[src/rtl/pl_reg_de_skid.sv]
// rtl/pl_reg_de_skid.sv - D/E pipeline register with one-entry skid buffer, flush and stall counter
module pl_reg_de_skid #(
   parameter int DATA_W = 32,
   parameter int N_DATA = 4,
   parameter int CTRL_W = 4,
   parameter int RD_W   = 5,
   parameter int ALUC_W = 5,
   parameter int CNT_W  = 16
) (
   input  logic                     clk,
   input  logic                     clr,
   input  logic                     flush,
   input  logic                     in_valid,
   output logic                     in_ready,
   input  logic [N_DATA*DATA_W-1:0] in_data,
   input  logic [CTRL_W-1:0]        in_ctrl,
   input  logic [RD_W-1:0]          in_rd,
   input  logic [ALUC_W-1:0]        in_aluc,
   output logic                     out_valid,
   input  logic                     out_ready,
   output logic [N_DATA*DATA_W-1:0] out_data,
   output logic [CTRL_W-1:0]        out_ctrl,
   output logic [RD_W-1:0]          out_rd,
   output logic [ALUC_W-1:0]        out_aluc,
   output logic [CNT_W-1:0]         stall_cnt
);

   typedef enum logic [1:0] {EMPTY = 2'd0, ONE = 2'd1, TWO = 2'd2} state_t;

   state_t state, state_nx;

   logic                     in_ready_r;
   logic                     accept, consume;
   logic                     load_main, main_from_skid, load_skid;

   logic [N_DATA*DATA_W-1:0] main_data, skid_data;
   logic [CTRL_W-1:0]        main_ctrl, skid_ctrl;
   logic [RD_W-1:0]          main_rd, skid_rd;
   logic [ALUC_W-1:0]        main_aluc, skid_aluc;
   logic [CNT_W-1:0]         cnt;

   assign in_ready  = in_ready_r;
   assign out_valid = (state != EMPTY);
   assign accept    = in_valid && in_ready_r;
   assign consume   = out_valid && out_ready;

   always_ff @(posedge clk) begin
      if (clr) begin
         state      <= EMPTY;
         in_ready_r <= 1'b1;
      end else begin
         state      <= state_nx;
         in_ready_r <= (state_nx != TWO);
      end
   end

   // flush wins over any handshake; an input offered in the flush cycle is dropped
   always_comb begin
      state_nx = state;
      if (flush) begin
         state_nx = EMPTY;
      end else begin
         case (state)
            EMPTY:   if (accept) state_nx = ONE;
            ONE: begin
               if (accept && !consume)      state_nx = TWO;
               else if (consume && !accept) state_nx = EMPTY;
            end
            TWO:     if (consume) state_nx = ONE;
            default: state_nx = EMPTY;
         endcase
      end
   end

   always_comb begin
      load_main      = 1'b0;
      main_from_skid = 1'b0;
      load_skid      = 1'b0;
      if (!flush) begin
         case (state)
            EMPTY: load_main = accept;
            ONE: begin
               load_main = accept && consume;
               load_skid = accept && !consume;
            end
            TWO:     main_from_skid = consume;
            default: ;
         endcase
      end
   end

   always_ff @(posedge clk) begin
      if (clr) begin
         main_data <= '0;
         main_ctrl <= '0;
         main_rd   <= '0;
         main_aluc <= '0;
         skid_data <= '0;
         skid_ctrl <= '0;
         skid_rd   <= '0;
         skid_aluc <= '0;
      end else begin
         if (load_main) begin
            main_data <= in_data;
            main_ctrl <= in_ctrl;
            main_rd   <= in_rd;
            main_aluc <= in_aluc;
         end else if (main_from_skid) begin
            main_data <= skid_data;
            main_ctrl <= skid_ctrl;
            main_rd   <= skid_rd;
            main_aluc <= skid_aluc;
         end
         if (load_skid) begin
            skid_data <= in_data;
            skid_ctrl <= in_ctrl;
            skid_rd   <= in_rd;
            skid_aluc <= in_aluc;
         end
      end
   end

   always_ff @(posedge clk) begin
      if (clr)
         cnt <= '0;
      else if (out_valid && !out_ready && (cnt != {CNT_W{1'b1}}))
         cnt <= cnt + 1'b1;
   end

   // bubbles must never carry write enables or a destination register
   assign out_data  = main_data;
   assign out_aluc  = main_aluc;
   assign out_ctrl  = out_valid ? main_ctrl : '0;
   assign out_rd    = out_valid ? main_rd : '0;
   assign stall_cnt = cnt;

endmodule

[config.mk]
export PLATFORM = ihp-sg13g2
export DESIGN_NAME = pl_reg_de_skid
export DESIGN_NICKNAME = d
export VERILOG_FILES = /design/src/rtl/pl_reg_de_skid.sv
export SDC_FILE = /design/constraint.sdc
export NUM_CORES = 1
export LEC_CHECK = 0
export ABC_AREA = 1
export BUFFER_PORTS_ARGS = -buffer_cell sg13g2_buf_2
export CAP_MARGIN = 25
export CORE_ASPECT_RATIO = 0.7
export CORE_MARGIN = 20
export CORE_UTILIZATION = 30
export CTS_CLUSTER_SIZE = 5
export DETAILED_ROUTE_END_ITERATION = 10
export PLACE_DENSITY = 0.47
export SLEW_MARGIN = 5
export SYNTH_ARGS = -nofsm -noshare
export SYNTH_HDL_FRONTEND = slang
export SYNTH_SLANG_ARGS = --single-unit
[constraint.sdc]
create_clock -name clk -period 4.69 [get_ports clk]
set_input_delay 0.938 -clock clk [delete_from_list [all_inputs] [get_ports clk]]
set_output_delay 0.938 -clock clk [all_outputs]
set_load 0.01 [all_outputs]
Yosys cells after proc, flatten, opt, wreduce, memory -nomap -nowiden. Cells that the tools add are included.

Flip-flop bits (word level): 303. Bits in latches: 0. Memory bits (writable): 0. ROM bits: 0. Input bits: 147. Output and inout port bits: 160. Logic and storage cells: 51. Memories: 0.

$add $sub $neg: 1. Multipliers: 0. Divide/modulo/power cells: 0. $lt $le $gt $ge: 0. Eq/ne operators: 4. Shifts and indexed selects: 0. Mux-type cells: 22. Bitwise logic cells: 0. Reduce and logical (&&, ||, !) cells: 13.

Operators with widths (count): $mux 128 (2); $mux 5 (5); $add 16x1->16 const B (1); $ne 16x16->1 const B (1); $mux 4 (3); $mux 2 (5); $logic_and 1x1->1 (7); $pmux 2 s3 (1); $mux 1 (5); $reduce_bool 2->1 (2); $logic_not 1->1 (3); $eq 2x1->1 const B (1); $eq 2x2->1 const B (1); $logic_not 2->1 (1); $ne 2x2->1 const B (1); $pmux 1 s2 (1).

Depth between registers and ports, before layout. Gate-level depths: netlist of the first run.

Depth after elaboration: 8. Depth in mapped cells: 13. Gate-level depth less buffers: 11.

Worst setup path before layout of the first run. OpenSTA, ideal clock, no wires.

Path type: input -> register. Start: input flush. End: register main_data[34] (netlist: out_data[34]). Library setup time: 0.124 ns. Arrival time: 1.902 ns. Data required time: 4.566 ns. Path slack: 2.664 ns. Cell stages on the path: 12. Buffers on the path: 4. Cell sequence: nor3_1 inv_1 nor2_1 buf_1 inv_1 nand2_1 buf_1 buf_1 buf_1 nor2b_1 a221oi_1 nor2_1.

Cells in the longest elaborated chain, start to end: 2. Elaborated cells on any way between the ends: 4. Those cells by class: mux: 3; reduce/logical: 1.

Ends and longest elaborated chain: start: declaration (RTL line 12) `input logic flush,`; $mux 1 (RTL line 79) `if (!flush) begin`; $mux 128 / $reduce_bool 2->1 (equally long branches); end signal: assignment (RTL line 104) `main_data <= in_data;`; end signal: assignment (RTL line 109) `main_data <= skid_data;`; end: declaration (RTL line 36) `logic [N_DATA*DATA_W-1:0] main_data, skid_data;`.

Parallel ways exist; a longest one is shown, timed or not. A chain may end at the register's enable or synchronous reset.

Worst setup path in the final report of the first run.
Start: input flush. End: register main_data[37] (netlist: out_data[37]).

The elaborated chain is that of the path after synthesis.

==> out/metrics.cfg, run 1 <==
[cts]
cts_resized=0
htreeDepth=4
cts_hold_buf=0
cts_setup_buffers=0
numCtsBuffers=78
clockBufferDepth=3
clock_latency_ns=0.31
clock_sinks=303
path_clk_slew_ns=0.02
cts_root_buf=buf_16
cts_tree=built

[sta]
max_slew.worst_pin.slew_ns=0.701
slew_headroom_pct=72.1
hold_viol_final=0
drv_fanout=1
finalCriticalPeriod_ns=2.74
final.setup.tns_ns=0
period_share_pct=58.4
max_clock_freq_mhz=365
skew_ns=0.00593
setup_violations=0
whs_ns=0.286
rsz0062_at_grt=false
slew_violations=0

[layout]
multiInputGateArea_um2=8980
seq_area_um2=14800
diodes=0
fill_cells=5311
nets=2461
layout-drive-gt1-share_pct=17.2
syn_to_final_growth_pct=35.0

[pwr]
comb_power_share_pct=4.8
p_int_mw=6.24
power.density_nw_per_um2=215
p_sw_mw=1.24
leakage_nw=3300
swShare_pct=16.5
pwr-share-clk_pct=46.8
vdd_drop_max_v=0.00254
sequentialPowerShare_pct=48.5

[logic_synthesis]
synth_ff_type=dfrbpq_1
synth_top_cell_area_share_pct=57.6
ys_seq_elements=303
ys_seq_area_share_pct=57.6
yosys-top-cells-count=323 x nor2_1, 303 x dfrbpq_1, 167 x inv_1
yosysWarningCount=1
synth-compound-area-share_pct=18.5
netlist_instances=1571
synth_comb_area_leader=compound AO/OA/AOI/OAI gates
synth-simple-area-share_pct=15.7
syn_avg_cell_area_um2=16.4
synth_most_common_cell=nor2_1
syn-cell-area_um2=25800
synth_area_leaders=dfrbpq_1 58%, nor2_1 9.1%, a221oi_1 7.9%, a21oi_1 5.3%, o21ai_1 5.2%
synth_top_cell_by_area=dfrbpq_1
yosysUniqueCellTypes=24
synthXorXnorAreaFrac_pct=0.619
muxShareOfSynthArea_pct=0

[floorplan]
initial_core_util_pct=30.4
die_x_um=390
core_um2=84700
rows=64
ios=307
dieArea_um2=111000
die_h_um=285
tap_cells=0

[worst_setup_path]
critPathKind=in2reg
r2r_end=out_data[37]
startpoint=flush
crit_path_end_kind=register
cp.arrival_ns=2.92
crit_fanout=8
reg2reg_slack_ns=2.39
crit_end=out_data[37]
worst_r2r_path_depth=13
r2r_start=state[1]
start_kind=primary input
crit_required_ns=4.87

[detailed_routing]
postRouteAntennaNets=0
wl_um=60400
vias_per_cell=5.24
first_iter_violations=548
routed-via-count=12100
drt-pass1-iter-count=4
drc=0
wl_per_cell_um=26.1

[global_routing]
grt-ovfl-total=0
grt_pass1_vias=13200
grtUsageTotal_pct=6.94
grt_pass1_wl_um=91600
grt_antenna_before_repair=0
grt_max_degree=17

[placed_design]
post-dp-hpwl_um=48000
finalWeightedCongestion=0.512
port_buffers=306

[worst_hold_path]
holdCritStartpoint=skid_data[117]
hp-class=reg2reg

[run_status]
violations=fanout limit
status=complete, but fails checks

[run]
cap_violations=0

final cells by class:
cell class,count,area share (%)
Clock buffer,81,10.6
Inverter,169,2.69
Multi-Input combinational cell,964,25.8
Timing Repair Buffer,495,11.9
Clock inverter,1,0.0209
Sequential cell,303,42.7
Tie cell,303,6.32
critical path, stage by stage:
cell and delay, ns:
buf_2 0.07, nor3_1 0.10, inv_1 0.07, nor2_1 0.19, buf_1 0.20, buf_1 0.20
buf_1 0.23, buf_1 0.23, buf_1 0.18, buf_1 0.15, buf_1 0.18, a221oi_1 0.11
nor2_1 0.07
worst min path at each step:
stage	endpoint	slack [ns]	depth (start not counted)
2_1_floorplan	skid_data[84]	0.27	2
3_3_place_gp	skid_data[84]	0.28	2
3_5_place_dp	skid_data[84]	0.28	2
4_1_cts	skid_data[84]	0.29	2
5_1_grt	skid_data[45]	0.30	2
6_report	skid_data[117]	0.29	2
power by group through the flow:
stage                     logic, mW  clock network, mW  registers [mW]
final                         0.358               3.50            3.63
after global routing          0.404               3.67            3.63
after CTS                     0.361               3.56            3.63
after detailed placement      0.359                  0            3.65
after global placement        0.359                  0            3.65
after floorplan               0.182                  0            3.66
flip-flops by register name, summed over array words and instances, names as in the netlist:
signal / flops
skid_data: 128
in_ready: 1
skid_ctrl: 4
stall_cnt: 16
main_rd: 5
skid_rd: 5
out_aluc: 5
skid_aluc: 5
state: 2
out_data: 128
main_ctrl: 4
per-layer routing:
metal	vias to the layer above	global-route usage, %	wire length, µm
Metal5	-	0	0
Metal1	6713	-	-
Metal3	56	11.3	26200
Metal2	5376	17.0	33700
Metal4	0	0	470
cell usage in the layout, fill, tap and decap left out, types with 2 or more instances in the layout:
master and count:
a21oi_1 152, o21ai_1 148, buf_16 81, buf_2 308
nor2b_1 131, tiehi 303, nor3_2 3, nor2_2 2
buf_1 187, nand2_2 2, inv_2 2, xnor2_1 11
inv_1 167, dfrbpq_1 303, nor2_1 323, nand4_1 3
nand2b_1 2, a221oi_1 141, nand2_1 27, nand3_1 16
stage by stage:
stage,total power [mW],utilization [%],cell area [µm²],setup WS [ns],instances
3_5_place_dp,4.01,36.7,31100,1.60,2234
3_3_place_gp,4.01,36.7,31100,1.61,2234
5_1_grt,7.71,41.1,34800,1.76,2316
6_report,7.49,41.1,34800,1.95,2316
2_1_floorplan,3.84,-,28000,2.66,1873
4_1_cts,7.55,41.1,34800,1.95,2316
kinds of logic after synthesis:
| logic type | count (synthesis) |
|---|---|
| DFF | 303 |
| and+or+nand+nor | 511 |
| xor gates and xnor gates | 11 |
| AOI/OAI and AO/OA | 442 |
| buffers and inverters | 303 |
| other | 1 |
(Power assumes the default switching activity.)
==> run 2: changes to the inputs <==
- clock period: 4.69 -> 2.7 ns (I/O delays scaled with it)
==> out/metrics.cfg, run 2 (synthesis results as in run 1) <==
[detailed_routing]
postRouteAntennaNets=0  ; unchanged
vias_per_cell=5.28  ; was 5.24
wl_per_cell_um=26.2  ; was 26.1 µm
drt-pass1-iter-count=4  ; unchanged
wl_um=61400  ; was 60,400 µm
first_iter_violations=511  ; was 548
routed-via-count=12400  ; was 12,100
drc=0  ; unchanged

[layout]
diodes=0  ; unchanged
syn_to_final_growth_pct=36.2  ; was 35.0%
fill_cells=5293  ; was 5,311
layout-drive-gt1-share_pct=18.0  ; was 17.2%
nets=2487  ; was 2,461
multiInputGateArea_um2=8980  ; unchanged
final_cell_mix=323 x nor2_1, 323 x buf_2, 303 x dfrbpq_1, 303 x tiehi, 190 x buf_1  ; was 323 x nor2_1, 308 x buf_2, 303 x dfrbpq_1, 303 x tiehi, 187 x buf_1
seq_area_um2=14800  ; unchanged

[sta]
period_share_pct=84.3
final.setup.tns_ns=0  ; unchanged
fin_ws_ns=0.425  ; was 1.95 ns
skew_ns=0.00505  ; was 0.00593 ns
drv_fanout=1  ; unchanged
slew_violations=0  ; unchanged
finalCriticalPeriod_ns=2.27
rsz0062_at_grt=false  ; unchanged
max_slew.worst_pin.slew_ns=0.352  ; was 0.701 ns
slew_headroom_pct=86.0  ; was 72.1%
setup_violations=0  ; unchanged
hold_viol_final=0  ; unchanged
max_clock_freq_mhz=440

[placed_design]
finalWeightedCongestion=0.513  ; was 0.512
port_buffers=306  ; unchanged
post-dp-hpwl_um=48900  ; was 48,000 µm
place_ws_ns=0.434  ; was 1.60 ns

[global_routing]
grt_max_degree=17  ; unchanged
grt-ovfl-total=0  ; unchanged
grt_antenna_before_repair=0  ; unchanged
grt_pass1_wl_um=94300  ; was 91,600 µm
grt_pass1_vias=13600  ; was 13,200
grtUsageTotal_pct=7.12  ; was 6.94%

[floorplan]
ios=307  ; unchanged
dieArea_um2=111000  ; unchanged
die_h_um=285  ; unchanged
die_x_um=390  ; unchanged
tap_cells=0  ; unchanged
rows=64  ; unchanged
initial_core_util_pct=30.4  ; unchanged
core_um2=84700  ; unchanged

[cts]
cts_tree=built  ; unchanged
cts_root_buf=buf_16  ; unchanged
cts_hold_buf=0  ; unchanged
path_clk_slew_ns=0.02  ; about the same
cts_setup_buffers=0  ; unchanged
clock_sinks=303  ; unchanged
cts_resized=0  ; unchanged
clock_latency_ns=0.31  ; about the same
numCtsBuffers=78  ; unchanged
htreeDepth=4  ; unchanged
clockBufferDepth=3  ; unchanged

[worst_setup_path]
crit_path_end_kind=register  ; unchanged
crit_family=simple AND/OR/NAND/NOR gates  ; was buffers and inverters
cp.arrival_ns=2.47  ; was 2.92 ns
crit_slowest_cell=nand3_1  ; was buf_1
critPathKind=reg2reg  ; was in2reg
crit_fanout=8  ; unchanged
crit_chain=nand2_2 -> nor3_2 -> nand4_1 -> nor3_2 -> nand4_1 -> nor3_2 -> nand3_1 -> nand2_2 -> inv_8 -> buf_1 -> nor2_1 -> nor2_1  ; was buf_2 -> nor3_1 -> inv_1 -> nor2_1 -> buf_1 -> buf_1 -> buf_1 -> buf_1 -> buf_1 -> buf_1 -> buf_1 -> a221oi_1 -> nor2_1
crit_required_ns=2.89  ; was 4.87 ns
reg2reg_slack_ns=0.43  ; was 2.39 ns
critPathMaxStageDelay_ns=0.30  ; was 0.23 ns
start_kind=register  ; was primary input
cp_common_cell=nor3_2  ; was buf_1
path_buf_inv=2  ; was 9

[pwr]
vdd_drop_max_v=0.00430  ; was 0.00254 V
leakage_nw=3290  ; was 3300 nW
power.density_nw_per_um2=371  ; was 215 nW/µm²

[run_status]
violations=fanout limit  ; unchanged
status=complete, but fails checks  ; unchanged

[run]
cap_violations=0  ; unchanged

[worst_hold_path]
hp-class=reg2reg  ; unchanged

run 2: routing by layer:
metal	part of all wire [%]	vias up	wire length (µm)	GRT usage (%)
Metal3	44	120	27200	11.9
Metal4	1.0	0	624	0
Metal5	0	-	0	0
Metal1	-	6760	-	-
Metal2	55	5497	33600	17.2
run 2: worst register-to-register path, stage by stage, from the launching register on:
cell and delay [ns]:
dfrbpq_1 0.22, nand2_2 0.10, nor3_2 0.14, nand4_1 0.23, nor3_2 0.20, nand4_1 0.27
nor3_2 0.17, nand3_1 0.30, nand2_2 0.21, inv_8 0.04, buf_1 0.15, nor2_1 0.08
nor2_1 0.05
run 2: through the flow:
stage	utilization (%)	area, µm²	cells	power, mW	hold WS [ns]
2_1_floorplan	-	28000	1873	6.67	0.266
4_1_cts	41.5	35100	2342	13.1	0.290
6_report	41.5	35100	2342	13.0	0.286
3_3_place_gp	37.1	31400	2260	6.99	0.281
5_1_grt	41.5	35100	2342	13.4	0.299
3_5_place_dp	37.1	31400	2260	6.99	0.284
run 2: layout make-up:
cell class / count / share of cell area [%]
clock buffers: 81 / 10.5
clock inverters: 1 / 0.0207
inverters: 169 / 2.66
multi-input cells: 964 / 25.6
flip-flops and latches: 303 / 42.3
tie cells: 303 / 6.26
repair buffers: 521 / 12.7
run 2: where the power goes:
| part | switching, mW | internal, mW |
|---|---|---|
| Combinational | 0.383 | 0.261 |
| Clock | 1.73 | 4.34 |
| Sequential | 0.0433 | 6.26 |
run 2: final timing paths:
path	from	endpoint	cells past startpoint
max	stall_cnt[1]	stall_cnt[3]	12
min	skid_data[70]	skid_data[70]	2
min reg2reg	skid_data[70]	skid_data[70]	2
max reg2reg	stall_cnt[1]	stall_cnt[3]	12
==> run 3: changes to the inputs <==
- clock period: 2.7 -> 2.2 ns (I/O delays scaled with it)
==> out/metrics.cfg, run 3 (synthesis results as in run 1) <==
[run_status]
status=complete, but fails checks  ; unchanged
violations=fanout limit  ; unchanged

[cts]
cts_root_buf=buf_16  ; unchanged
clock_sinks=303  ; unchanged
htreeDepth=4  ; unchanged
cts_tree=built  ; unchanged
path_clk_slew_ns=0.02  ; about the same
numCtsBuffers=78  ; unchanged
clockBufferDepth=3  ; unchanged
clock_latency_ns=0.31  ; about the same

[detailed_routing]
vias_per_cell=5.19  ; was 5.28
wl_per_cell_um=25.8  ; was 26.2 µm
wl_metal2_um=33900  ; was 33,600 µm
wl_metal3_um=26600  ; was 27,200 µm
highest_layer=Metal4  ; unchanged
wl_um=61000  ; was 61,400 µm
postRouteAntennaNets=0  ; unchanged
first_iter_violations=462  ; was 511
drt-pass1-iter-count=5  ; was 4
drc=0  ; unchanged
routed-via-count=12300  ; was 12,400
metal4_length_um=530  ; was 624 µm

[floorplan]
die_h_um=285  ; unchanged
ios=307  ; unchanged
initial_core_util_pct=30.4  ; unchanged
rows=64  ; unchanged
die_x_um=390  ; unchanged
core_um2=84700  ; unchanged
dieArea_um2=111000  ; unchanged
tap_cells=0  ; unchanged

[layout]
multiInputGateArea_um2=8980  ; unchanged
diodes=0  ; unchanged
fill_cells=5345  ; was 5,293
seq_area_um2=14800  ; unchanged
final_common_cell=buf_2
nets=2512  ; was 2,487
utilization_pct=41.7  ; was 41.5%
layout-drive-gt1-share_pct=18.0  ; about the same
final_cell_mix=326 x buf_2, 323 x nor2_1, 303 x dfrbpq_1, 303 x tiehi, 211 x buf_1  ; was 323 x nor2_1, 323 x buf_2, 303 x dfrbpq_1, 303 x tiehi, 190 x buf_1
syn_to_final_growth_pct=36.9  ; was 36.2%

[worst_setup_path]
r2r_end=stall_cnt[5]  ; was stall_cnt[3]
crit_fanout=8  ; unchanged
r2r_start=stall_cnt[1]  ; unchanged
start_kind=register  ; unchanged
crit_slowest_cell=nand4_1  ; was nand3_1
worst_r2r_path_depth=13  ; was 12
critPathMaxStageDelay_ns=0.22  ; was 0.30 ns
cp.arrival_ns=2.19  ; was 2.47 ns
crit_required_ns=2.39  ; was 2.89 ns
reg2reg_slack_ns=0.20  ; was 0.43 ns
crit_path_end_kind=register  ; unchanged
crit_chain=nand2_2 -> nor3_2 -> nand4_1 -> buf_2 -> nor3_2 -> nand4_1 -> nor3_2 -> nand3_1 -> nand2_2 -> inv_8 -> buf_1 -> nor2_1 -> nor2_1  ; was nand2_2 -> nor3_2 -> nand4_1 -> nor3_2 -> nand4_1 -> nor3_2 -> nand3_1 -> nand2_2 -> inv_8 -> buf_1 -> nor2_1 -> nor2_1
critPathKind=reg2reg  ; unchanged
cp_common_cell=nor3_2  ; unchanged

[placed_design]
post-dp-hpwl_um=48800  ; was 48,900 µm
finalWeightedCongestion=0.511  ; was 0.513
port_buffers=306  ; unchanged
place_ws_ns=0.122  ; was 0.434 ns

[sta]
skew_ns=0.00541  ; was 0.00505 ns
drv_fanout=1  ; unchanged
max_clock_freq_mhz=500  ; was 440 MHz
hold_viol_final=0  ; unchanged
period_share_pct=90.9  ; was 84.3%
slew_headroom_pct=88.9  ; was 86.0%
finalCriticalPeriod_ns=2.00  ; was 2.27 ns
slew_violations=0  ; unchanged
fin_ws_ns=0.201  ; was 0.425 ns
max_slew.worst_pin.slew_ns=0.279  ; was 0.352 ns
setup_violations=0  ; unchanged
whs_ns=0.286  ; about the same

[pwr]
power.density_nw_per_um2=453  ; was 371 nW/µm²
leakage_nw=3260  ; was 3290 nW
p_total_mw=16.0  ; was 13.0 mW
vdd_drop_max_v=0.00751  ; was 0.00430 V

[worst_hold_path]
holdCritStartpoint=skid_data[68]  ; was skid_data[70]
min_to=skid_data[68]  ; was skid_data[70]
holdPathStages=2  ; unchanged
hp-class=reg2reg  ; unchanged

[run]
cap_violations=0  ; unchanged

[global_routing]
grt_antenna_before_repair=0  ; unchanged
grt_max_degree=17  ; unchanged
grt-ovfl-total=0  ; unchanged
grtUsageTotal_pct=7.04  ; was 7.12%
grt_pass1_wl_um=92500  ; was 94,300 µm
grt_pass1_vias=13300  ; was 13,600

run 3: cell count changes in the layout (fill, tap and decap cells not counted):
| cell | before | now |
|---|---|---|
| buf_4 | 3 | 5 |
| buf_8 | 5 | 4 |
| buf_2 | 323 | 326 |
| buf_1 | 190 | 211 |
run 3: where the power goes:
| group | total [mW] | switching [mW] | internal (mW) |
|---|---|---|---|
| registers | 7.73 | 0.0524 | 7.68 |
| logic | 0.791 | 0.468 | 0.323 |
| clock network | 7.45 | 2.12 | 5.33 |
| total | 16.0 | 2.64 | 13.3 |
run 3: layout make-up:
type	count	area share, %
Multi-Input combinational cell	964	25.4
Clock buffer	81	10.4
Inverter	169	2.65
Timing Repair Buffer	546	13.2
Clock inverter	1	0.0206
Sequential cell	303	42.1
Tie cell	303	6.23
run 3: metal layers:
layer   GRT usage [%]  vias up
Metal5              0        -
Metal4              0        0
Metal1              -     6820
Metal3           11.5       92
Metal2           17.3     5373
run 3: timing repair:
item	CTS	global route
setup buffers	0	4
resized for setup	0	1
hold buffers	0	0
setup endpoints to repair	0	9
run 3: how the worst max path moves through the flow:
stage	from	endpoint	slack (ns)	depth (start not counted)
6_report	stall_cnt[1]	stall_cnt[5]	0.20	13
5_1_grt	stall_cnt[1]	stall_cnt[6]	-0.03	13
4_1_cts	stall_cnt[1]	stall_cnt[5]	0.12	12
3_5_place_dp	stall_cnt[1]	stall_cnt[5]	0.12	12
3_3_place_gp	stall_cnt[1]	stall_cnt[6]	0.23	12
2_1_floorplan	stall_cnt[1]	stall_cnt[9]	0.53	12
run 3: per-stage QoR:
stage	area, µm²	setup TNS (ns)	std cells
final	35300	0	2367
after global routing	35300	-0.0593	2367
after CTS	35300	0	2363
after detailed placement	31600	0	2281
after global placement	31600	0	2280
after floorplan	28000	0	1873
run 3: critical path, delay by kind of cell (launching register included):
family        cells  cell delay, ns
flops             1            0.21
buf+inv           3            0.31
simple gates     10            1.38
